This run uses the ASAP7 PDK with modified .lib files. The gates' delay, capacitance and power values were changed, so the results differ from those of the original ASAP7. The other PDK files (.lef, .gds, wire RC) are unchanged.

==> config.mk <==
export PLATFORM = asap7
export DESIGN_NAME = stepper_phase_decoder
export DESIGN_NICKNAME = d
export VERILOG_FILES = /design/src/rtl/stepper_phase_decoder_pkg.sv /design/src/rtl/stepper_phase_decoder_filter.sv /design/src/rtl/stepper_phase_decoder.sv
export SDC_FILE = /design/constraint.sdc
export NUM_CORES = 1
export LEC_CHECK = 0
export ABC_CLOCK_PERIOD_IN_PS = 660
export BC_NLDM_LIB_FILES = /design/modified/asap7sc7p5t_AO_RVT_FF_nldm_211120.lib /design/modified/asap7sc7p5t_INVBUF_RVT_FF_nldm_220122.lib /design/modified/asap7sc7p5t_OA_RVT_FF_nldm_211120.lib /design/modified/asap7sc7p5t_SIMPLE_RVT_FF_nldm_211120.lib /design/modified/asap7sc7p5t_SEQ_RVT_FF_nldm_220123.lib
export BUFFER_PORTS_ARGS = -buffer_cell BUFx2_ASAP7_75t_R
export CAP_MARGIN = 15
export CORE_AREA = 1 1 11.4 10.5
export CORNER = BC
export CTS_CLUSTER_DIAMETER = 50
export DETAILED_ROUTE_END_ITERATION = 16
export DIE_AREA = 0 0 12.4 11.5
export SLEW_MARGIN = 20
export SYNTH_ARGS = -nofsm -noshare
export SYNTH_HDL_FRONTEND = slang
export SYNTH_HIERARCHICAL = 1
export SYNTH_MINIMUM_KEEP_SIZE = 0
export SYNTH_SLANG_ARGS = --single-unit
==> constraint.sdc <==
# times in ps, capacitances in fF
create_clock -name clk -period 660 [get_ports clk]
set_clock_uncertainty 10 [all_clocks]
set_input_delay 99 -clock clk [delete_from_list [all_inputs] [get_ports clk]]
set_output_delay 99 -clock clk [all_outputs]
set_load 2 [all_outputs]
==> src/rtl/stepper_phase_decoder_pkg.sv <==
// Shared definitions for the stepper coil decoder: coil one-hot constants
// (common with the sequencer), phase index type, FSM states and coil decode.
package stepper_phase_decoder_pkg;

    localparam logic [3:0] COIL_OFF = 4'b0000;
    localparam logic [3:0] COIL_PH0 = 4'b0001;
    localparam logic [3:0] COIL_PH1 = 4'b0010;
    localparam logic [3:0] COIL_PH2 = 4'b0100;
    localparam logic [3:0] COIL_PH3 = 4'b1000;

    typedef logic [1:0] phase_t;

    typedef enum logic {
        IDLE  = 1'b0,
        TRACK = 1'b1
    } state_t;

    // Classified coil value: off, a legal single phase, or neither (illegal).
    typedef struct packed {
        logic   off;
        logic   legal;
        phase_t phase;
    } coil_dec_t;

    function automatic coil_dec_t decode_coil(input logic [3:0] c);
        coil_dec_t d;
        d = '0;
        case (c)
            COIL_OFF: d.off = 1'b1;
            COIL_PH0: begin d.legal = 1'b1; d.phase = 2'd0; end
            COIL_PH1: begin d.legal = 1'b1; d.phase = 2'd1; end
            COIL_PH2: begin d.legal = 1'b1; d.phase = 2'd2; end
            COIL_PH3: begin d.legal = 1'b1; d.phase = 2'd3; end
            default:  d = '0;
        endcase
        return d;
    endfunction

    // Forward distance from old to new phase, modulo 4.
    function automatic phase_t phase_delta(input phase_t p_old, input phase_t p_new);
        return p_new - p_old;
    endfunction

endpackage

==> src/rtl/stepper_phase_decoder_filter.sv <==
// Coil glitch filter: a value must be sampled FILTER_CYCLES times in a row
// and differ from the previously accepted value to be accepted (one strobe).
module coil_glitch_filter #(
    parameter int WIDTH         = 4,
    parameter int FILTER_CYCLES = 4
) (
    input  logic             clk,
    input  logic             rst,
    input  logic [WIDTH-1:0] din,
    output logic [WIDTH-1:0] value,
    output logic             accept
);

    localparam int CW = (FILTER_CYCLES < 2) ? 1 : $clog2(FILTER_CYCLES + 1);
    localparam logic [CW-1:0] CNT_MAX = CW'(FILTER_CYCLES);
    localparam logic [CW-1:0] CNT_ONE = CW'(1);

    logic [WIDTH-1:0] din_r;
    logic [CW-1:0]    cnt;
    logic [CW-1:0]    cnt_d;
    logic             same;
    logic             hit;

    // Run-length count of identical samples; saturates so a run fires only once.
    always_comb begin
        same  = (din == din_r);
        cnt_d = CNT_ONE;
        if (same)
            cnt_d = (cnt == CNT_MAX) ? cnt : cnt + CNT_ONE;
        hit = (cnt_d == CNT_MAX) && !(same && cnt == CNT_MAX) && (din != value);
    end

    // Sample register, counter and accepted-value register.
    always_ff @(posedge clk) begin
        if (rst) begin
            din_r  <= '0;
            cnt    <= '0;
            value  <= '0;
            accept <= 1'b0;
        end else begin
            din_r  <= din;
            cnt    <= cnt_d;
            accept <= hit;
            if (hit)
                value <= din;
        end
    end

endmodule

==> src/rtl/stepper_phase_decoder.sv <==
// Stepper phase decoder: filters the coil lines and turns legal phase
// advances into step pulses, direction and a wrapping signed position.
module stepper_phase_decoder
    import stepper_phase_decoder_pkg::*;
#(
    parameter int POS_WIDTH     = 16,
    parameter int FILTER_CYCLES = 4
) (
    input  logic                 clk,
    input  logic                 rst,
    input  logic [3:0]           coil,
    input  logic                 clr,
    output logic                 step_pulse,
    output logic                 step_dir,
    output logic [POS_WIDTH-1:0] position,
    output logic                 energised,
    output logic                 err_skip,
    output logic                 err_illegal
);

    localparam logic [POS_WIDTH-1:0] POS_ONE = POS_WIDTH'(1);

    logic [3:0]           acc_value;
    logic                 acc_strobe;
    coil_dec_t            dec;
    phase_t               delta;

    state_t               state_q, state_d;
    phase_t               phase_q, phase_d;
    logic [POS_WIDTH-1:0] pos_d;
    logic                 dir_d, pulse_d, skip_d, ill_d;

    coil_glitch_filter #(
        .WIDTH         (4),
        .FILTER_CYCLES (FILTER_CYCLES)
    ) u_filter (
        .clk    (clk),
        .rst    (rst),
        .din    (coil),
        .value  (acc_value),
        .accept (acc_strobe)
    );

    assign dec       = decode_coil(acc_value);
    assign delta     = phase_delta(phase_q, dec.phase);
    assign energised = (state_q == TRACK);

    // Next state and outputs; clr zeroes position/flags before any accepted
    // event is applied so a same-cycle step lands at +/-1.
    always_comb begin
        state_d = state_q;
        phase_d = phase_q;
        dir_d   = step_dir;
        pulse_d = 1'b0;
        pos_d   = clr ? '0 : position;
        skip_d  = clr ? 1'b0 : err_skip;
        ill_d   = clr ? 1'b0 : err_illegal;
        if (acc_strobe) begin
            if (dec.off) begin
                state_d = IDLE;
            end else if (!dec.legal) begin
                ill_d = 1'b1;
            end else if (state_q == IDLE) begin
                state_d = TRACK;
                phase_d = dec.phase;
                if (dec.phase != 2'd0)
                    skip_d = 1'b1;
            end else begin
                phase_d = dec.phase;
                case (delta)
                    2'd1: begin
                        pulse_d = 1'b1;
                        dir_d   = 1'b1;
                        pos_d   = pos_d + POS_ONE;
                    end
                    2'd3: begin
                        pulse_d = 1'b1;
                        dir_d   = 1'b0;
                        pos_d   = pos_d - POS_ONE;
                    end
                    2'd2:    skip_d = 1'b1;
                    default: ;
                endcase
            end
        end
    end

    // State, phase and output registers.
    always_ff @(posedge clk) begin
        if (rst) begin
            state_q     <= IDLE;
            phase_q     <= 2'd0;
            step_pulse  <= 1'b0;
            step_dir    <= 1'b0;
            position    <= '0;
            err_skip    <= 1'b0;
            err_illegal <= 1'b0;
        end else begin
            state_q     <= state_d;
            phase_q     <= phase_d;
            step_pulse  <= pulse_d;
            step_dir    <= dir_d;
            position    <= pos_d;
            err_skip    <= skip_d;
            err_illegal <= ill_d;
        end
    end

endmodule

==> asap7_excerpts/config.mk <==
# Excerpt of asap7/config.mk
# A value set with ?= is a default, which the design's own settings replace.
export DONT_USE_CELLS          = *x1p*_ASAP7* *xp*_ASAP7*
export DONT_USE_CELLS          += SDF* ICG*
export IO_PLACER_H             ?= M4
export IO_PLACER_V             ?= M5
export PLACE_DENSITY ?= 0.60
export MIN_ROUTING_LAYER       ?= M2
export MIN_CLK_ROUTING_LAYER   ?= M4
export MAX_ROUTING_LAYER       ?= M7
==> asap7_excerpts/tech.lef <==
# Excerpt of asap7/lef/asap7_tech_1x_201209.lef
LAYER M1
  TYPE ROUTING ;
  DIRECTION VERTICAL ;
  PITCH 0.036 ;
  WIDTH 0.018 ;
END M1
LAYER M2
  TYPE ROUTING ;
  DIRECTION HORIZONTAL ;
  WIDTH 0.018 ;
  PITCH 0.045 0.036 ;
END M2
LAYER M3
  TYPE ROUTING ;
  DIRECTION VERTICAL ;
  PITCH 0.036 ;
  WIDTH 0.018 ;
END M3
LAYER M4
  TYPE ROUTING ;
  DIRECTION HORIZONTAL ;
  PITCH 0.048 ;
  WIDTH 0.024 ;
END M4
LAYER M5
  TYPE ROUTING ;
  DIRECTION VERTICAL ;
  PITCH 0.048 ;
  WIDTH 0.024 ;
END M5
LAYER M6
  TYPE ROUTING ;
  DIRECTION HORIZONTAL ;
  PITCH 0.064 ;
  WIDTH 0.032 ;
END M6
LAYER M7
  TYPE ROUTING ;
  DIRECTION VERTICAL ;
  PITCH 0.064 ;
  WIDTH 0.032 ;
  TYPE ROUTING ;
  DIRECTION VERTICAL ;
END M7
# Excerpt of asap7/lef/asap7sc7p5t_28_R_1x_220121a.lef
SITE asap7sc7p5t
  CLASS CORE ;
  SIZE 0.054 BY 0.270 ;
END asap7sc7p5t
==> asap7_excerpts/setRC.tcl <==
# Excerpt of asap7/setRC.tcl
# kohm/um and fF/um, for estimates until the routed wires are extracted.
set_layer_rc -layer M2 -resistance 4.62311E-02 -capacitance 1.84542E-01
set_layer_rc -layer M3 -resistance 3.63251E-02 -capacitance 1.53955E-01
set_layer_rc -layer M4 -resistance 2.03083E-02 -capacitance 1.89434E-01
set_layer_rc -layer M5 -resistance 1.93005E-02 -capacitance 1.71593E-01
set_layer_rc -layer M6 -resistance 1.18619E-02 -capacitance 1.76146E-01
set_layer_rc -layer M7 -resistance 1.25311E-02 -capacitance 1.47030E-01
set_wire_rc -signal -resistance 3.23151E-02 -capacitance 1.73323E-01
set_wire_rc -clock -resistance 5.13971E-02 -capacitance 1.44549E-01
==> asap7_excerpts/modified/cells.lib <==
/* Modified .lib (not the original ASAP7 values) */
/* Excerpt of the modified library that the flow read. It holds, for a selection of cell families,
   the type with the most instances after synthesis of the first run. Some cells of the worst setup
   path after synthesis of the first run are included. Some of that path's arcs have their delay
   table, with only the index points near the path's slews and loads. Of an arc's conditions, only
   those that set its delay on the path are kept. Further tables are examples, with their first few
   index points only. Units and nominal conditions, the same in each file, are given once.
   Everything else is left out. */
/* /design/modified/asap7sc7p5t_AO_RVT_FF_nldm_211120.lib (modified) */
library (asap7sc7p5t_AO_RVT_FF_nldm_211120) {
  delay_model : table_lookup;
  capacitive_load_unit (1,ff);
  leakage_power_unit : "1pW";
  time_unit : "1ps";
  voltage_unit : "1V";
  nom_voltage : 0.77;
  lu_table_template (delay_template_7x7_x1) {
    variable_1 : input_net_transition;
    variable_2 : total_output_net_capacitance;
  }
  power_lut_template (power_template_7x7_x1) {
    variable_1 : input_transition_time;
    variable_2 : total_output_net_capacitance;
  }
  cell (AO21x1_ASAP7_75t_R) {
    area : 0.08748;
    leakage_power () {
      value : 53.3098;
    }
    pin (Y) {
      direction : output;
      function : "(A1 * A2) + (B)";
      internal_power () {
        related_pin : "B";
        when : "(!A1 * !A2)";
        rise_power (power_template_7x7_x1) {
          index_1 ("5, 10");
          index_2 ("0.72, 1.44");
          values ( \
            "0.113352, 0.118685", \
            "0.10791, 0.112298" \
          );
        }
      }
    }
    pin (A1) {
      direction : input;
      capacitance : 0.477406;
      rise_capacitance : 0.477406;
      fall_capacitance : 0.47093;
    }
    pin (A2) {
      direction : input;
      capacitance : 0.488313;
      rise_capacitance : 0.488313;
      fall_capacitance : 0.488181;
    }
    pin (B) {
      direction : input;
      capacitance : 0.488537;
      rise_capacitance : 0.48265;
      fall_capacitance : 0.488537;
    }
  }
  cell (AO22x1_ASAP7_75t_R) {
    area : 0.13122;
    pin (Y) {
      direction : output;
      function : "(A1 * A2) + (B1 * B2)";
      timing () {
        related_pin : "A1";
        timing_sense : positive_unate;
        timing_type : combinational;
        when : "(A2 * !B1 * B2)";
        cell_fall (delay_template_7x7_x1) {
          index_1 ("10, 20, 40");
          index_2 ("1.44, 2.88");
          values ( \
            "37.5584, 44.4391", \
            "41.5846, 48.444", \
            "48.2926, 55.2879" \
          );
        }
      }
    }
    pin (A1) {
      direction : input;
      capacitance : 0.319643;
      rise_capacitance : 0.319643;
      fall_capacitance : 0.319463;
    }
    pin (A2) {
      direction : input;
      capacitance : 0.347342;
      rise_capacitance : 0.343077;
      fall_capacitance : 0.347342;
    }
    pin (B1) {
      direction : input;
      capacitance : 0.338404;
      rise_capacitance : 0.338404;
      fall_capacitance : 0.334406;
    }
    pin (B2) {
      direction : input;
      capacitance : 0.358919;
      rise_capacitance : 0.358919;
      fall_capacitance : 0.358475;
    }
  }
}
/* /design/modified/asap7sc7p5t_INVBUF_RVT_FF_nldm_220122.lib (modified) */
library (asap7sc7p5t_INVBUF_RVT_FF_nldm_211120) {
  lu_table_template (delay_template_7x7_x1) {
    variable_1 : input_net_transition;
    variable_2 : total_output_net_capacitance;
  }
  cell (BUFx2_ASAP7_75t_R) {
    area : 0.0729;
    leakage_power () {
      value : 49.5778;
    }
    pin (Y) {
      direction : output;
      function : "A";
      timing () {
        related_pin : "A";
        timing_sense : positive_unate;
        timing_type : combinational;
        cell_fall (delay_template_7x7_x1) {
          index_1 ("5, 10, 20, 40");
          index_2 ("1.44, 2.88, 5.76, 11.52");
          values ( \
            "18.4852, 21.5356, 26.801, 36.3809", \
            "20.7455, 23.7982, 29.0232, 38.6003", \
            "25.0589, 28.1236, 33.3523, 42.8711", \
            "31.6201, 34.8634, 40.2703, 49.9142" \
          );
        }
      }
    }
    pin (A) {
      direction : input;
      capacitance : 0.421241;
      rise_capacitance : 0.421241;
      fall_capacitance : 0.420995;
    }
  }
  cell (INVx1_ASAP7_75t_R) {
    area : 0.04374;
    leakage_power () {
      value : 26.7453;
    }
    pin (Y) {
      direction : output;
      function : "!A";
      timing () {
        related_pin : "A";
        timing_sense : negative_unate;
        timing_type : combinational;
        cell_fall (delay_template_7x7_x1) {
          index_1 ("20, 40, 80");
          index_2 ("1.44, 2.88, 5.76");
          values ( \
            "16.2563, 22.9742, 33.9987", \
            "20.8267, 29.9109, 43.5998", \
            "26.44, 38.4336, 57.003" \
          );
        }
      }
    }
    pin (A) {
      direction : input;
      capacitance : 0.60167;
      rise_capacitance : 0.601637;
      fall_capacitance : 0.60167;
    }
  }
}
/* /design/modified/asap7sc7p5t_OA_RVT_FF_nldm_211120.lib (modified) */
library (asap7sc7p5t_OA_RVT_FF_nldm_211120) {
  lu_table_template (delay_template_7x7_x1) {
    variable_1 : input_net_transition;
    variable_2 : total_output_net_capacitance;
  }
  cell (OA211x2_ASAP7_75t_R) {
    area : 0.11664;
    leakage_power () {
      value : 47.2441;
    }
    pin (Y) {
      direction : output;
      function : "(A1 * B * C) + (A2 * B * C)";
      timing () {
        related_pin : "A1";
        timing_sense : positive_unate;
        timing_type : combinational;
        cell_rise (delay_template_7x7_x1) {
          index_1 ("5, 10");
          index_2 ("1.44, 2.88, 5.76");
          values ( \
            "18.1975, 20.9089, 25.3871", \
            "19.532, 22.1534, 26.6532" \
          );
        }
      }
    }
    pin (A1) {
      direction : input;
      capacitance : 0.405875;
      rise_capacitance : 0.402479;
      fall_capacitance : 0.405875;
    }
    pin (A2) {
      direction : input;
      capacitance : 0.427814;
      rise_capacitance : 0.42755;
      fall_capacitance : 0.427814;
    }
    pin (B) {
      direction : input;
      capacitance : 0.327763;
      rise_capacitance : 0.327763;
      fall_capacitance : 0.322718;
    }
    pin (C) {
      direction : input;
      capacitance : 0.335446;
      rise_capacitance : 0.335446;
      fall_capacitance : 0.329356;
    }
  }
}
/* /design/modified/asap7sc7p5t_SIMPLE_RVT_FF_nldm_211120.lib (modified) */
library (asap7sc7p5t_SIMPLE_RVT_FF_nldm_250407) {
  lu_table_template (delay_template_7x7) {
    variable_1 : input_net_transition;
    variable_2 : total_output_net_capacitance;
  }
  power_lut_template (power_template_7x7) {
    variable_1 : input_transition_time;
    variable_2 : total_output_net_capacitance;
  }
  cell (AND2x2_ASAP7_75t_R) {
    area : 0.08748;
    cell_leakage_power : 56.6615;
    leakage_power () {
      value : 56.6615;
    }
    pin (Y) {
      direction : output;
      function : "(A * B)";
      timing () {
        related_pin : "B";
        timing_sense : positive_unate;
        timing_type : combinational;
        cell_rise (delay_template_7x7) {
          index_1 ("5, 10, 20");
          index_2 ("1.44, 2.88");
          values ( \
            "18.9184, 22.1832", \
            "20.8096, 24.0603", \
            "24.2762, 27.5252" \
          );
        }
      }
    }
    pin (A) {
      direction : input;
      capacitance : 0.576838;
      rise_capacitance : 0.576838;
      fall_capacitance : 0.565321;
    }
    pin (B) {
      direction : input;
      capacitance : 0.588551;
      rise_capacitance : 0.587662;
      fall_capacitance : 0.588551;
    }
  }
  cell (FAx1_ASAP7_75t_R) {
    area : 0.20412;
    cell_leakage_power : 133.796;
    leakage_power () {
      value : 133.796;
    }
    pin (CON) {
      direction : output;
      function : "(!A * !B) + (!A * !CI) + (!B * !CI)";
      timing () {
        related_pin : "CI";
        timing_sense : negative_unate;
        timing_type : combinational;
        when : "(!A * B)";
        cell_rise (delay_template_7x7) {
          index_1 ("10, 20");
          index_2 ("0.72, 1.44, 2.88, 5.76");
          values ( \
            "24.5853, 31.0324, 43.6146, 68.3362", \
            "29.6701, 36.0883, 48.6836, 73.4955" \
          );
        }
      }
    }
    pin (SN) {
      direction : output;
      function : "(A * B * !CI) + (A * !B * CI) + (!A * B * CI) + (!A * !B * !CI)";
    }
    pin (A) {
      direction : input;
      capacitance : 1.79809;
      rise_capacitance : 1.79809;
      fall_capacitance : 1.79643;
    }
    pin (B) {
      direction : input;
      capacitance : 1.97294;
      rise_capacitance : 1.97006;
      fall_capacitance : 1.97294;
    }
    pin (CI) {
      direction : input;
      capacitance : 1.45314;
      rise_capacitance : 1.45116;
      fall_capacitance : 1.45314;
    }
  }
  cell (NAND2x1_ASAP7_75t_R) {
    area : 0.08748;
    cell_leakage_power : 46.0044;
    leakage_power () {
      value : 46.0044;
    }
    pin (Y) {
      direction : output;
      function : "(!A) + (!B)";
      timing () {
        related_pin : "A";
        timing_sense : negative_unate;
        timing_type : combinational;
        cell_rise (delay_template_7x7) {
          index_1 ("5, 10");
          index_2 ("0.72, 1.44");
          values ( \
            "11.5549, 14.5382", \
            "13.997, 16.9982" \
          );
        }
      }
    }
    pin (A) {
      direction : input;
      capacitance : 0.873974;
      rise_capacitance : 0.873974;
      fall_capacitance : 0.846701;
    }
    pin (B) {
      direction : input;
      capacitance : 0.875246;
      rise_capacitance : 0.873941;
      fall_capacitance : 0.875246;
    }
  }
  cell (NOR2x1_ASAP7_75t_R) {
    area : 0.08748;
    cell_leakage_power : 42.6618;
    leakage_power () {
      value : 42.6618;
    }
    pin (Y) {
      direction : output;
      function : "(!A * !B)";
      timing () {
        related_pin : "A";
        timing_sense : negative_unate;
        timing_type : combinational;
        cell_rise (delay_template_7x7) {
          index_1 ("5, 10, 20");
          index_2 ("0.72, 1.44, 2.88");
          values ( \
            "8.78647, 11.2328, 16.0174", \
            "10.3647, 12.8891, 17.6977", \
            "12.398, 15.4077, 20.7508" \
          );
        }
      }
    }
    pin (A) {
      direction : input;
      capacitance : 0.784397;
      rise_capacitance : 0.75798;
      fall_capacitance : 0.784397;
    }
    pin (B) {
      direction : input;
      capacitance : 0.795017;
      rise_capacitance : 0.795017;
      fall_capacitance : 0.793606;
    }
  }
  cell (OR2x2_ASAP7_75t_R) {
    area : 0.08748;
    pin (Y) {
      direction : output;
      function : "(A) + (B)";
      timing () {
        related_pin : "B";
        timing_sense : positive_unate;
        timing_type : combinational;
        cell_fall (delay_template_7x7) {
          index_1 ("10, 20, 40");
          index_2 ("1.44, 2.88, 5.76");
          values ( \
            "27.2822, 31.0576, 37.371", \
            "31.9471, 35.7015, 42.0294", \
            "39.0479, 42.9392, 49.3832" \
          );
        }
      }
    }
    pin (A) {
      direction : input;
      capacitance : 0.419107;
      rise_capacitance : 0.409903;
      fall_capacitance : 0.419107;
    }
    pin (B) {
      direction : input;
      capacitance : 0.417591;
      rise_capacitance : 0.417591;
      fall_capacitance : 0.417174;
    }
  }
  cell (OR3x1_ASAP7_75t_R) {
    area : 0.08748;
    cell_leakage_power : 48.7805;
    leakage_power () {
      value : 48.7805;
    }
    pin (Y) {
      direction : output;
      function : "(A) + (B) + (C)";
    }
    pin (A) {
      direction : input;
      capacitance : 0.477197;
      rise_capacitance : 0.477197;
      fall_capacitance : 0.476301;
    }
    pin (B) {
      direction : input;
      capacitance : 0.447627;
      rise_capacitance : 0.439066;
      fall_capacitance : 0.447627;
    }
    pin (C) {
      direction : input;
      capacitance : 0.471776;
      rise_capacitance : 0.462209;
      fall_capacitance : 0.471776;
    }
  }
  cell (XNOR2x2_ASAP7_75t_R) {
    area : 0.16038;
    cell_leakage_power : 100.337;
    leakage_power () {
      value : 100.337;
    }
    pin (Y) {
      direction : output;
      function : "(A * B) + (!A * !B)";
      timing () {
        related_pin : "B";
        timing_sense : non_unate;
        timing_type : combinational;
        cell_rise (delay_template_7x7) {
          index_1 ("5, 10, 20");
          index_2 ("1.44, 2.88");
          values ( \
            "22.3084, 24.8089", \
            "23.9228, 26.4155", \
            "26.8205, 29.3117" \
          );
        }
      }
      internal_power () {
        related_pin : "B";
        rise_power (power_template_7x7) {
          index_1 ("5, 10, 20");
          index_2 ("1.44, 2.88, 5.76");
          values ( \
            "1.40939, 1.43163, 1.4505", \
            "1.39592, 1.41683, 1.43686", \
            "1.38776, 1.40909, 1.42931" \
          );
        }
      }
    }
    pin (A) {
      direction : input;
      capacitance : 1.07142;
      rise_capacitance : 1.06507;
      fall_capacitance : 1.07142;
    }
    pin (B) {
      direction : input;
      capacitance : 1.0042;
      rise_capacitance : 1.0042;
      fall_capacitance : 0.909035;
    }
  }
}
/* /design/modified/asap7sc7p5t_SEQ_RVT_FF_nldm_220123.lib (modified) */
library (asap7sc7p5t_SEQ_RVT_FF_nldm_220123) {
  lu_table_template (delay_template_7x7) {
    variable_1 : input_net_transition;
    variable_2 : total_output_net_capacitance;
  }
  power_lut_template (passive_power_template_7x1) {
    variable_1 : input_transition_time;
  }
  cell (DFFHQNx1_ASAP7_75t_R) {
    area : 0.2916;
    leakage_power () {
      value : 87.4048;
    }
    pin (QN) {
      direction : output;
      function : "IQN";
      timing () {
        related_pin : "CLK";
        timing_sense : non_unate;
        timing_type : rising_edge;
        cell_rise (delay_template_7x7) {
          index_1 ("5, 10, 20");
          index_2 ("0.72, 1.44");
          values ( \
            "32.7423, 35.9736", \
            "34.268, 37.4607", \
            "36.7549, 39.9883" \
          );
        }
      }
    }
    pin (CLK) {
      direction : input;
      capacitance : 0.490689;
      rise_capacitance : 0.486402;
      fall_capacitance : 0.490689;
      internal_power () {
        when : "(!D * !QN)";
        fall_power (passive_power_template_7x1) {
          index_1 ("5, 10, 20");
          values ( \
            "0.627747, 0.62268, 0.61817" \
          );
        }
      }
    }
    pin (D) {
      direction : input;
      capacitance : 0.584069;
      rise_capacitance : 0.584069;
      fall_capacitance : 0.582101;
    }
    ff (IQN,IQNN) {
      clocked_on : "CLK";
      next_state : "!D";
    }
  }
}
# results with the modified .lib
# Use of the excerpt's cells after synthesis of the first run
[synth_cell_usage]
columns = ["cell", "count", "total_area_um2"]
rows = [
  ["INVx1", 40, 1.750],
  ["DFFHQNx1", 35, 10.206],
  ["AO21x1", 31, 2.712],
  ["NOR2x1", 24, 2.100],
  ["AND2x2", 23, 2.012],
  ["BUFx2", 19, 1.385],
  ["XNOR2x2", 17, 2.726],
  ["OR3x1", 17, 1.487],
  ["NAND2x1", 9, 0.787],
  ["OR2x2", 8, 0.700],
  ["OA211x2", 7, 0.816],
  ["FAx1", 1, 0.204],
  ["AO22x1", 1, 0.131],
  ["types not in the excerpt (23)", 88, 10.570],
  ["all cells", 320, 37.587],
]

# Slew, load and delay along the worst setup path after synthesis of the first run
# Ideal clock, no wire load.
[synth_path_start]
path_type = "input to register"
input_arrival_ps = 99.0
[synth_arcs]
columns = ["cell", "arc", "edges", "in_slew_ps", "fanout", "output_load_fF", "cell_delay_ps", "out_arrival_ps"]
rows = [
  ["BUFx2", "A to Y", "fall to fall", 0.0, 10, 5.84, 24.7, 123.7],
  ["BUFx2", "A to Y", "fall to fall", 24.1, 10, 5.68, 34.6, 158.3],
  ["BUFx2", "A to Y", "fall to fall", 24.0, 10, 5.80, 34.8, 193.1],
  ["BUFx2", "A to Y", "fall to fall", 24.4, 10, 6.44, 36.0, 229.1],
  ["OR2x2", "B to Y", "fall to fall", 26.5, 1, 0.42, 31.6, 260.7],
  ["BUFx2", "A to Y", "fall to fall", 9.2, 2, 2.44, 22.5, 283.2],
  ["FAx1", "CI to CON", "fall to rise", 13.0, 4, 1.91, 36.6, 319.9],
  ["INVx1", "A to Y", "rise to fall", 63.0, 4, 2.32, 30.6, 350.5],
  ["AO22x1", "A1 to Y", "fall to fall", 39.1, 3, 1.74, 49.4, 399.9],
  ["OR5x1", "C to Y", "fall to fall", 23.2, 1, 0.49, 49.2, 449.1],
  ["AO21x1", "A2 to Y", "fall to fall", 15.7, 1, 0.91, 29.1, 478.2],
  ["XNOR2x2", "B to Y", "fall to rise", 14.5, 1, 0.59, 23.7, 502.0],
  ["AND2x2", "B to Y", "rise to rise", 7.3, 1, 0.58, 17.8, 519.8],
]
[synth_path_end]
arrival_ps = 519.8
required_time_ps = 635.2
path_slack_ps = 115.4

# results with the modified .lib
==> key figures, run 1 <==
Status
  – Status: finished clean

Cells and area
  – Commonest non-fill, non-tap cells in the layout: INVx1 (40), DFFHQNx1 (35), BUFx2 (32)
  – N_diodes: 0
  – Non-filler cells, final: between 300 and 400
  – Area Overhead vs Synth: 7.06%
  – Layout cell share with drive strength beyond 1: about 34%
  – Nets@finish: between 300 and 400
  – Most common cell after layout, fill and taps aside: INVx1

Critical path
  – Crit-path max FO: 17
  – Cell mode on critical path: INVx1
  – Largest stage delay on the critical path: 56 ps
  – Critical-path cell list: INVx1, OR2x6, OR4x1, INVx2, OR3x2, INVx4, FAx1, INVx1, AO22x1, OR5x1, AO21x1, XNOR2x2, AND2x2
  – Slowest cell on the critical path: OR4x1
  – Crit end category: flip-flop
  – Critical Path RT: 691 ps
  – Worst r2r src: u_filter/value[3]
  – CP startpoint: u_filter/value[3]
  – WP buf/inv: 4
  – Crit path launch type: flip-flop
  – Arrival @ worst endpoint: 561 ps
  – Top delay family on crit path: simple AND/OR/NAND/NOR gates
  – Crit Path Category: flip-flop to flip-flop

Clock tree
  – Post-CTS setup buffer count: 0
  – Worst-Skew Late Latency: 51 ps
  – Clock tree buffer depth: 2
  – CTS clk-pin slew, worst paths: between 30 and 40 ps
  – Hold buffers post-CTS: 0
  – CTS H-tree depth: 2
  – Clock tree from TritonCTS: built
  – Cts repair resizes: 0
  – CTS Sinks: 35
  – CTS Buf Count: 5
  – Root Driver: BUFx2

Pwr
  – Worst vdd ir: about 0.0013 V
  – Power Total: around 130 uW
  – Pwr per Cell Area: ~3200 mW/mm^2
  – Leakage: 17.3 nW

GRT
  – Grt M4 use: 1.76%
  – GR Util M3: a little over a tenth
  – Grt total ovfl: 0
  – M2 Track Usage GR: between 10% and 20%
  – Pin count of the biggest net entering global routing: 42
  – GRT busiest layer: M2
  – Total track usage: under 10%
  – Vias in the first global route: roughly 2,400
  – First-pass GRT wire length: ~1100 microns

Timing
  – Unrepaired setup endpoints after global routing: no
  – Final cycle utilization of the critical path: approximately four fifths
  – Slew HR: a little over half
  – Final Hold Fails: 0
  – Hold WS: 38.1 ps
  – Max-slew violations: 0
  – Worst-margin pin slew: about 150 ps
  – Setup WS post-layout: between 100 and 150 ps
  – Setup TNS: 0 ps
  – F_max: ~1900 MHz
  – Finish-stage setup viols: 0
  – Tmin final: approximately 530 ps

Placed design
  – Placement Setup Slack: 135 ps
  – Inst Count DP: between 300 and 400
  – IO Port Bufs: 27
  – Placer Congestion: between 0.5 and 0.6
  – Dpl hpwl: just under 500 microns

Drt
  – DR vias: roughly 2,600
  – M2 Routed Length: roughly 280 microns
  – Post-detailed-route wirelength per cell: between 1.5 and 2 microns
  – DRC: 0
  – Initial DRC count: 78
  – 1st-pass router iterations: 3
  – Final wirelength: approximately 660 microns
  – Detail Route M3 WL: 301 microns
  – Vias per cell: 6.55
  – Routed wire length on M4: 60 microns
  – Antenna Nets Post-Route: 0

Logic synthesis
  – Syn Area/Cell: roughly 0.12 sq um
  – Async SR Flop Fraction: 0%
  – Yosys reg bits: 35
  – Post-Syn Nets: roughly 330
  – Synth Instances: between 300 and 400
  – Yosys warnings: 33
  – Cell variety after synth: 36
  – Register area share after synthesis: about 27%
  – Synth Cell Area: between 30 and 40 sq um
  – Main synth FF type: DFFHQNx1

Floorplan
  – Core region area: 95.2 sq um
  – Die W: 12.4 microns
  – Starting Density: between 30% and 40%
  – Num rows: 34
  – Die Span Y: roughly 12 microns
  – Ports: 28
  – Die area: approximately 140 sq um

Flow run
  – Max Cap Violations: 0

Hold path
  – Hold_sp: u_filter/cnt[0]
  – Min-Delay Path Class: flip-flop to flip-flop
==> worst paths after layout <==
check,depth (start not counted),endpoint,slack (ps)
min reg2reg,2,u_filter/cnt[0],38
max reg2reg,13,position[10],130
min,2,u_filter/cnt[0],38
max,13,position[10],130
==> per-stage QoR <==
stage | area, sq um | utilization [%]
floorplan | 37.6 | -
detailed placement | 39.6 | 41.6
global route | 40.2 | 42.3
finish | 40.2 | 42.3
global placement | 39.6 | 41.6
CTS | 40.2 | 42.3
==> logic make-up (layout without fill, tap and decap cells) <==
kind of cell             count (synthesis)  count (layout)  synth area share, %
AO/OA/AOI/OAI                           65              65                 18.7
XOR/XNOR                                25              25                 10.7
adder cells (fa/ha/maj)                  1               1                0.543
buffers and inverters                   66              77                 10.5
flip-flops                              35              35                 27.2
AND/OR/NAND/NOR                        128             128                 32.4
==> sequential cells by signal, indices dropped and copies added, names as in the netlist, 2 cells and up <==
name            cells
phase_q             2
u_filter/cnt        3
position           16
u_filter/din_r      4
u_filter/value      4
==> synthesized netlist by cell type (9+ instances only) <==
cell type | count | area share [%]
AO21x1 | 31 | 7.2
DFFHQNx1 | 35 | 27
NAND2x1 | 9 | 2.1
OR4x1 | 16 | 4.3
AND3x1 | 9 | 2.1
BUFx2 | 19 | 3.7
INVx1 | 40 | 4.7
XNOR2x2 | 17 | 7.3
AOI21x1 | 9 | 2.8
AND2x2 | 23 | 5.4
OR3x1 | 17 | 4.0
NOR2x1 | 24 | 5.6
==> worst reg2reg max path: cells and delay by family (launching register included) <==
kind                     cells  stage delay, ps
adder cells (fa/ha/maj)      1              52
AND/OR/NAND/NOR              5             197
AO/OA/AOI/OAI                2              83
flip-flops                   1              46
XOR/XNOR                     1              25
buffers and inverters        4             110
==> per-layer routing <==
| metal | vias to the layer above | part of all wire [%] |
|---|---|---|
| M2 | 1380 | 43 |
| M7 | - | 0 |
| M6 | 0 | 0 |
| M3 | 123 | 46 |
| M1 | 1094 | - |
| M4 | 17 | 9.2 |
| M5 | 0 | 2.1 |
==> power breakdown <==
part	internal [mW]	leakage, nW	switching [mW]
registers	0.0687	3.33	0.000416
clock network	0.0253	0.294	0.0256
logic	0.00407	13.7	0.00436
==> layout make-up <==
type                       count  area, sq um
clock buffer                   6        0.598
clock inverter                 1       0.0729
fill                         495         54.9
inverter                      42         1.90
multi-input combinational    219         23.4
sequential                    35         10.2
tap                           68         1.98
timing repair buffer          28         2.06
Note: power is estimated with default switching activity, not from simulation.
==> inputs of run 2 (changes only) <==
Settings changed: ABC_AREA from default to 1, ABC_CLOCK_PERIOD_IN_PS 660 to 545, CORE_AREA 1 1 11.4 10.5 to 1 1 12.5 11.6, DIE_AREA 0 0 12.4 11.5 to 0 0 13.5 12.6.
Clock period 660 ps to 545 ps, I/O delays scaled along.
# results with the modified .lib
==> run 2 against run 1 <==
  * Clock power grew 34%
  * Core utilization barely moved
  * First-iteration DRC count decreased by 42%
  * Total power grew 27%
  * Critical path type unchanged
  * Die area rose by 19%
  * Sequential share of layout area down 4.8 points
  * Synthesized cell count increased by 31%
  * Flip-flop and latch count did not move
  * Via count rose by 15%
  * Setup slack got worse by 28 ps
  * Largest power group unchanged
  * Critical endpoint is now position[15]
  * Synthesized area rose by 24%
  * Maximum frequency increased by 20%
==> key figures, run 2 <==
Logic synthesis
  – Area leader, netlist: DFFHQNx1
  – Syn Area/Cell: between 0.1 and 0.15 sq um
  – Yosys reg bits: 35
  – Top cell type's share of synthesized area: a little over a fifth
  – Async SR Flop Fraction: 0%
  – Most common cell in the netlist: INVx1
  – Post-Syn Nets: around 430
  – Most instantiated cells after synthesis: INVx1 (85), OAI21x1 (69), NOR2x1 (55)
  – Synth Instances: about 420
  – Yosys warnings: 33
  – Main synth FF type: DFFHQNx1
  – Synth Cell Area: 46.4 sq um
  – Top post-synthesis cells by area: DFFHQNx1 (22%), OAI21x1 (17%), NOR2x1 (10%)
  – Cell variety after synth: 29
  – Register area share after synthesis: between 20% and 30%

Clock tree
  – Post-CTS setup buffer count: 0
  – CTS Buf Count: 5
  – Root Driver: BUFx4
  – Hold buffers post-CTS: 0
  – CTS Sinks: 35
  – Cts repair resizes: 0
  – Clock tree from TritonCTS: built
  – CTS H-tree depth: 2
  – Worst-Skew Late Latency: between 50 and 60 ps
  – CTS clk-pin slew, worst paths: between 20 and 30 ps
  – Clock tree buffer depth: 2

GRT
  – GR Util M3: 12.2%
  – Total track usage: 6.00%
  – Grt M4 use: under 10%
  – Vias in the first global route: 3,016
  – First-pass GRT wire length: 1320 microns
  – M2 Track Usage GR: between 10% and 20%
  – Grt total ovfl: 0
  – GRT busiest layer: M2
  – Pin count of the biggest net entering global routing: 20

Cells and area
  – Largest register FFs: 16
  – Most common cell after layout, fill and taps aside: INVx1
  – Top Registers: position x16, u_filter/din_r x4, u_filter/value x4
  – N_diodes: 0
  – Area Overhead vs Synth: 7.03%
  – Commonest non-fill, non-tap cells in the layout: INVx1 (85), OAI21x1 (69), NOR2x1 (55)
  – Register Area: just over 10 sq um
  – Multi-input logic area: approximately 29 sq um
  – Layout cell share with drive strength beyond 1: about a third
  – Finished Cell Area: approximately 50 sq um
  – FILL cells: 617
  – Nets@finish: around 450
  – Top reg by flops: position

Placed design
  – Dpl hpwl: between 600 and 700 microns
  – Placement Setup Slack: a little over 100 ps
  – Placer Congestion: roughly 0.53
  – Post-DP Area: 48.9 sq um
  – IO Port Bufs: 27

Pwr
  – Cell-internal power: ~120 uW
  – Clock share of power: 41.8%
  – Combinational power share: between 6 and 7%
  – Leakage: about 21 nW
  – Switch share: between 20% and 30%
  – Switching power: 45.0 uW
  – Worst vdd ir: 0.00129 V
  – Pwr per Cell Area: between 3000 and 4000 mW/mm^2
  – Flop pwr share: between 50% and 60%

Timing
  – Max-slew violations: 0
  – Finish-stage setup viols: 0
  – Tmin final: ~440 ps
  – Setup WS post-layout: between 100 and 150 ps
  – Hold WS: 38.0 ps
  – Setup TNS: 0 ps
  – F_max: about 2300 MHz
  – Final Hold Fails: 0
  – Slew HR: approximately 50%
  – Final cycle utilization of the critical path: about four fifths
  – Worst-margin pin slew: ~160 ps
  – Unrepaired setup endpoints after global routing: no

Hold path
  – Min-Delay Path Class: input pin to flip-flop

Floorplan
  – Core region area: 117 sq um
  – Ports: 28
  – Die W: between 10 and 15 microns
  – Starting Density: 39.5%
  – Num rows: 38
  – Die area: approximately 170 sq um
  – Die Span Y: between 10 and 15 microns

Drt
  – Final wirelength: approximately 770 microns
  – Initial DRC count: 45
  – Antenna Nets Post-Route: 0
  – DRC: 0
  – Vias per cell: a little under 6
  – DR vias: 3,016
  – Post-detailed-route wirelength per cell: between 1 and 1.5 microns
  – 1st-pass router iterations: 3

Critical path
  – Crit path launch type: flip-flop
  – Critical-path cell list: INVx1, INVx2, NOR2x1, OAI21x1, XOR2x2, OAI21x1, BUFx3, XOR2x2, OAI21x1, NOR2x2, NAND2x1, NAND2x1, OAI21x1, INVx2, OAI21x1, INVx2, NOR2x2
  – Largest stage delay on the critical path: between 50 and 60 ps
  – Critical Path RT: roughly 600 ps
  – Arrival @ worst endpoint: around 480 ps
  – Cell mode on critical path: OAI21x1
  – Crit Path Category: flip-flop to flip-flop
  – Slowest cell on the critical path: BUFx3
  – Crit-path max FO: 15
  – Crit end category: flip-flop

Flow run
  – Max Cap Violations: 0

Status
  – Status: finished clean
run 2: cell count changes after synthesis, sizes merged, moves of 14 or more:
cell | previous run | this run
OA21 | 7 | 21
OR3 | 18 | 1
OR4 | 16 | 0
INV | 42 | 106
OAI21 | 4 | 69
AO21 | 31 | 16
NOR2 | 24 | 66
NAND2 | 9 | 24
XOR2 | 8 | 25
AND2 | 23 | 9
run 2: final cells by class:
type | instances | share of cell area (%)
clock inverter | 3 | 0.587
multi-input combinational | 261 | 59.0
clock buffer | 5 | 1.03
timing repair buffer | 29 | 4.31
tap | 76 | 4.46
sequential | 35 | 20.5
inverter | 106 | 10.1
run 2: power by group through the flow:
| stage | Combinational (mW) | Sequential, mW | Clock [mW] |
|---|---|---|---|
| floorplan | 0.00896 | 0.0869 | 0 |
| detailed placement | 0.0114 | 0.0870 | 0 |
| finish | 0.0113 | 0.0836 | 0.0683 |
| CTS | 0.0115 | 0.0836 | 0.0706 |
| global placement | 0.0114 | 0.0870 | 0 |
| global route | 0.0120 | 0.0837 | 0.0742 |
run 2: per-layer routing:
metal,routed length (microns),part of all wire [%],vias to the layer above
M1,-,-,1303
M2,305,40,1595
M3,391,51,94
M4,49,6.4,24
M5,21,2.7,0
M6,0,0,0
M7,0,0,-
run 2: metrics by stage:
step | cells | util (%) | power (mW)
floorplan | 418 | - | 0.0959
global placement | 507 | 41.6 | 0.0984
detailed placement | 507 | 41.6 | 0.0984
CTS | 515 | 42.3 | 0.166
global route | 515 | 42.3 | 0.170
finish | 515 | 42.3 | 0.163
run 2: path summary, 6_finish.rpt:
kind	cells after the start	to	slack, ps	from
setup / recovery	17	position[15]	102	u_filter/value[2]
hold / removal	3	u_filter/value[1]	38	coil[1]
setup reg to reg	17	position[15]	102	u_filter/value[2]
hold reg to reg	2	u_filter/cnt[0]	39	u_filter/cnt[0]
run 2: cell families (layout without fill, tap and decap cells):
family,count (synthesis),after routing,synth area share (%)
AOI/OAI and AO/OA,120,120,28.5
and+or+nand+nor,108,108,23.0
DFF,35,35,22.0
buffers and inverters,122,143,14.9
adders and majority gates,1,1,0.440
xor gates and xnor gates,32,32,11.1
run 2: critical path: cells and delay by family, from the launching register on:
| kind | cells | cell delay (ps) |
|---|---|---|
| buffers and inverters | 5 | 127 |
| AOI/OAI and AO/OA | 5 | 101 |
| and+or+nand+nor | 5 | 72 |
| xor gates and xnor gates | 2 | 69 |
| DFF | 1 | 47 |
==> inputs of run 3 (changes only) <==
Settings changed: ABC_CLOCK_PERIOD_IN_PS 545 to 380.
Clock period 545 ps to 380 ps, I/O delays scaled along.
# results with the modified .lib
==> run 3 against run 2 <==
  * Core utilization grew 2.5 points
  * Maximum frequency grew 22%
  * Critical path depth shrank 1
  * Wire length grew 2.7%
  * Hold slack lost 24 ps
  * Total power grew 91%
==> key figures, run 3 (synthesis results as in run 2) <==
Timing
  – Final Hold Fails: 0
  – Max-slew violations: 0
  – Final cycle utilization of the critical path: 95.4%
  – Finish-stage setup viols: 0
  – F_max: 2760 MHz
  – Setup TNS: 0 ps
  – Worst-margin pin slew: around 68 ps
  – Unrepaired setup endpoints after global routing: no
  – Tmin final: between 300 and 400 ps
  – Slew HR: between 70% and 80%

Floorplan
  – Starting Density: 39.5%
  – Num rows: 38
  – Die area: about 170 sq um
  – Die W: 13.5 microns
  – Core region area: roughly 120 sq um
  – Ports: 28
  – Die Span Y: 12.6 microns

Clock tree
  – Root Driver: BUFx4
  – CTS Sinks: 35
  – Clock tree buffer depth: 2
  – Clock tree from TritonCTS: built
  – CTS clk-pin slew, worst paths: 24 ps
  – CTS Buf Count: 5
  – CTS H-tree depth: 2
  – Worst-Skew Late Latency: roughly 59 ps
  – Hold buffers post-CTS: 0

Drt
  – Antenna Nets Post-Route: 0
  – M2 Routed Length: between 300 and 400 microns
  – Vias per cell: approximately 5.8
  – 1st-pass router iterations: 2
  – Final wirelength: slightly below 800 microns
  – Post-detailed-route wirelength per cell: 1.46 microns
  – DR vias: between 3,000 and 4,000
  – Detail Route M3 WL: approximately 380 microns
  – DRC: 0
  – Initial DRC count: 9
  – Routed wire length on M4: 58 microns

Critical path
  – Worst R2R Setup Slack: between 15 and 20 ps
  – Crit path launch type: flip-flop
  – Crit-path max FO: 10
  – Worst r2r src: u_filter/value[0]
  – Crit end category: flip-flop
  – Arrival @ worst endpoint: roughly 400 ps
  – Critical Path RT: around 420 ps
  – WP depth: 16
  – Reg2Reg Depth: 16
  – WP buf/inv: 5
  – Largest stage delay on the critical path: roughly 40 ps
  – Top delay family on crit path: buffers and inverters
  – Crit Path Category: flip-flop to flip-flop
  – Slowest cell on the critical path: DFFHQNx1
  – Critical-path cell list: INVx2, NOR2x2, BUFx3, OAI21x1, XOR2x2, OAI21x1, BUFx6f, BUFx3, NOR2x2, OAI21x1, NOR2x1, NAND2x1, NAND2x1, XOR2x2, OAI21x1, INVx2
  – Worst R2R End: position[9]
  – Cell mode on critical path: OAI21x1

Hold path
  – Cell count of the worst hold path: 3
  – Min-Delay Path Class: input pin to flip-flop
  – Hold-critical path endpoint: u_filter/value[1]
  – Hold_sp: coil[1]

Pwr
  – Pwr per Cell Area: around 5900 mW/mm^2
  – Leakage: between 20 and 25 nW
  – Power Total: roughly 310 uW
  – Worst vdd ir: 0.00245 V

Cells and area
  – Most common cell after layout, fill and taps aside: INVx1
  – Top reg by flops: position
  – Final Util: 44.8%
  – Top Registers: position x16, u_filter/din_r x4, u_filter/value x4
  – Nets@finish: 469
  – Largest register FFs: 16
  – N_diodes: 0
  – Layout cell share with drive strength beyond 1: between 30% and 40%
  – Area Overhead vs Synth: 13.4%
  – Commonest non-fill, non-tap cells in the layout: INVx1 (80), OAI21x1 (69), NOR2x1 (55)

Status
  – Status: finished clean

GRT
  – Pin count of the biggest net entering global routing: 15
  – Grt total ovfl: 0
  – First-pass GRT wire length: 1360 microns
  – Total track usage: about 6.2%
  – Vias in the first global route: a little over 3,000

Flow run
  – Max Cap Violations: 0

Placed design
  – IO Port Bufs: 27
  – Dpl hpwl: between 600 and 700 microns
  – Placer Congestion: between 0.5 and 0.6
==> run 3: changes by cell type in the layout (fill, tap and decap cells not counted) <==
cell | before | now
BUFx24 | 0 | 2
BUFx3 | 2 | 21
BUFx4f | 0 | 1
BUFx6f | 0 | 3
INVx1 | 85 | 80
INVx2 | 18 | 23
INVx5 | 2 | 0
==> run 3: repair_timing <==
item                                    4_1_cts  5_1_grt
endpoints found under the setup margin        0        8
resized for setup                             0        5
endpoints found under the hold margin         0        0
setup buffers                                 0        0
==> run 3: area by class of cell <==
cell class	count	area [sq um]
well taps	76	2.22
clock inverters	1	0.0875
multi-input cells	261	29.3
inverters	106	5.07
fillers	626	64.8
clock buffers	7	1.39
flip-flops and latches	35	10.2
repair buffers	52	4.36
==> run 3: worst max-delay path by stage <==
stage,slack [ps],start,endpoint
floorplan,0.02,u_filter/value[0],position[10]
global placement,9,u_filter/value[2],position[15]
CTS,1,u_filter/value[2],position[15]
detailed placement,0.7,u_filter/value[2],position[15]
finish,18,u_filter/value[0],position[9]
global route,0.9,u_filter/value[0],position[15]
==> run 3: worst min-delay path, cell delays in order <==
cell,delay (ps)
BUFx2,20
OAI21x1,11
NOR2x2,8
==> run 3: layer usage <==
layer	GRT usage (%)	share of wire, %
M6	0	0
M3	12.1	48
M4	2.22	7.4
M2	14.0	42
M7	0	0
M5	1.81	2.4
==> run 3: per-stage QoR <==
step	cells	setup WS, ps	hold WS, ps	cell area, sq um
3_3_place_gp	530	8.78	37.1	51.1
2_1_floorplan	418	0.0209	35.2	46.4
6_report	538	17.6	13.7	52.6
5_1_grt	538	0.938	11.2	52.6
4_1_cts	538	1.12	11.9	52.6
3_5_place_dp	530	0.732	37.3	51.1
==> run 3: report_power, final <==
group / switching, mW / total [mW] / internal [mW]
Clock: 0.0520 / 0.174 / 0.122
Combinational: 0.00954 / 0.0175 / 0.00797
Sequential: 0.000799 / 0.120 / 0.119
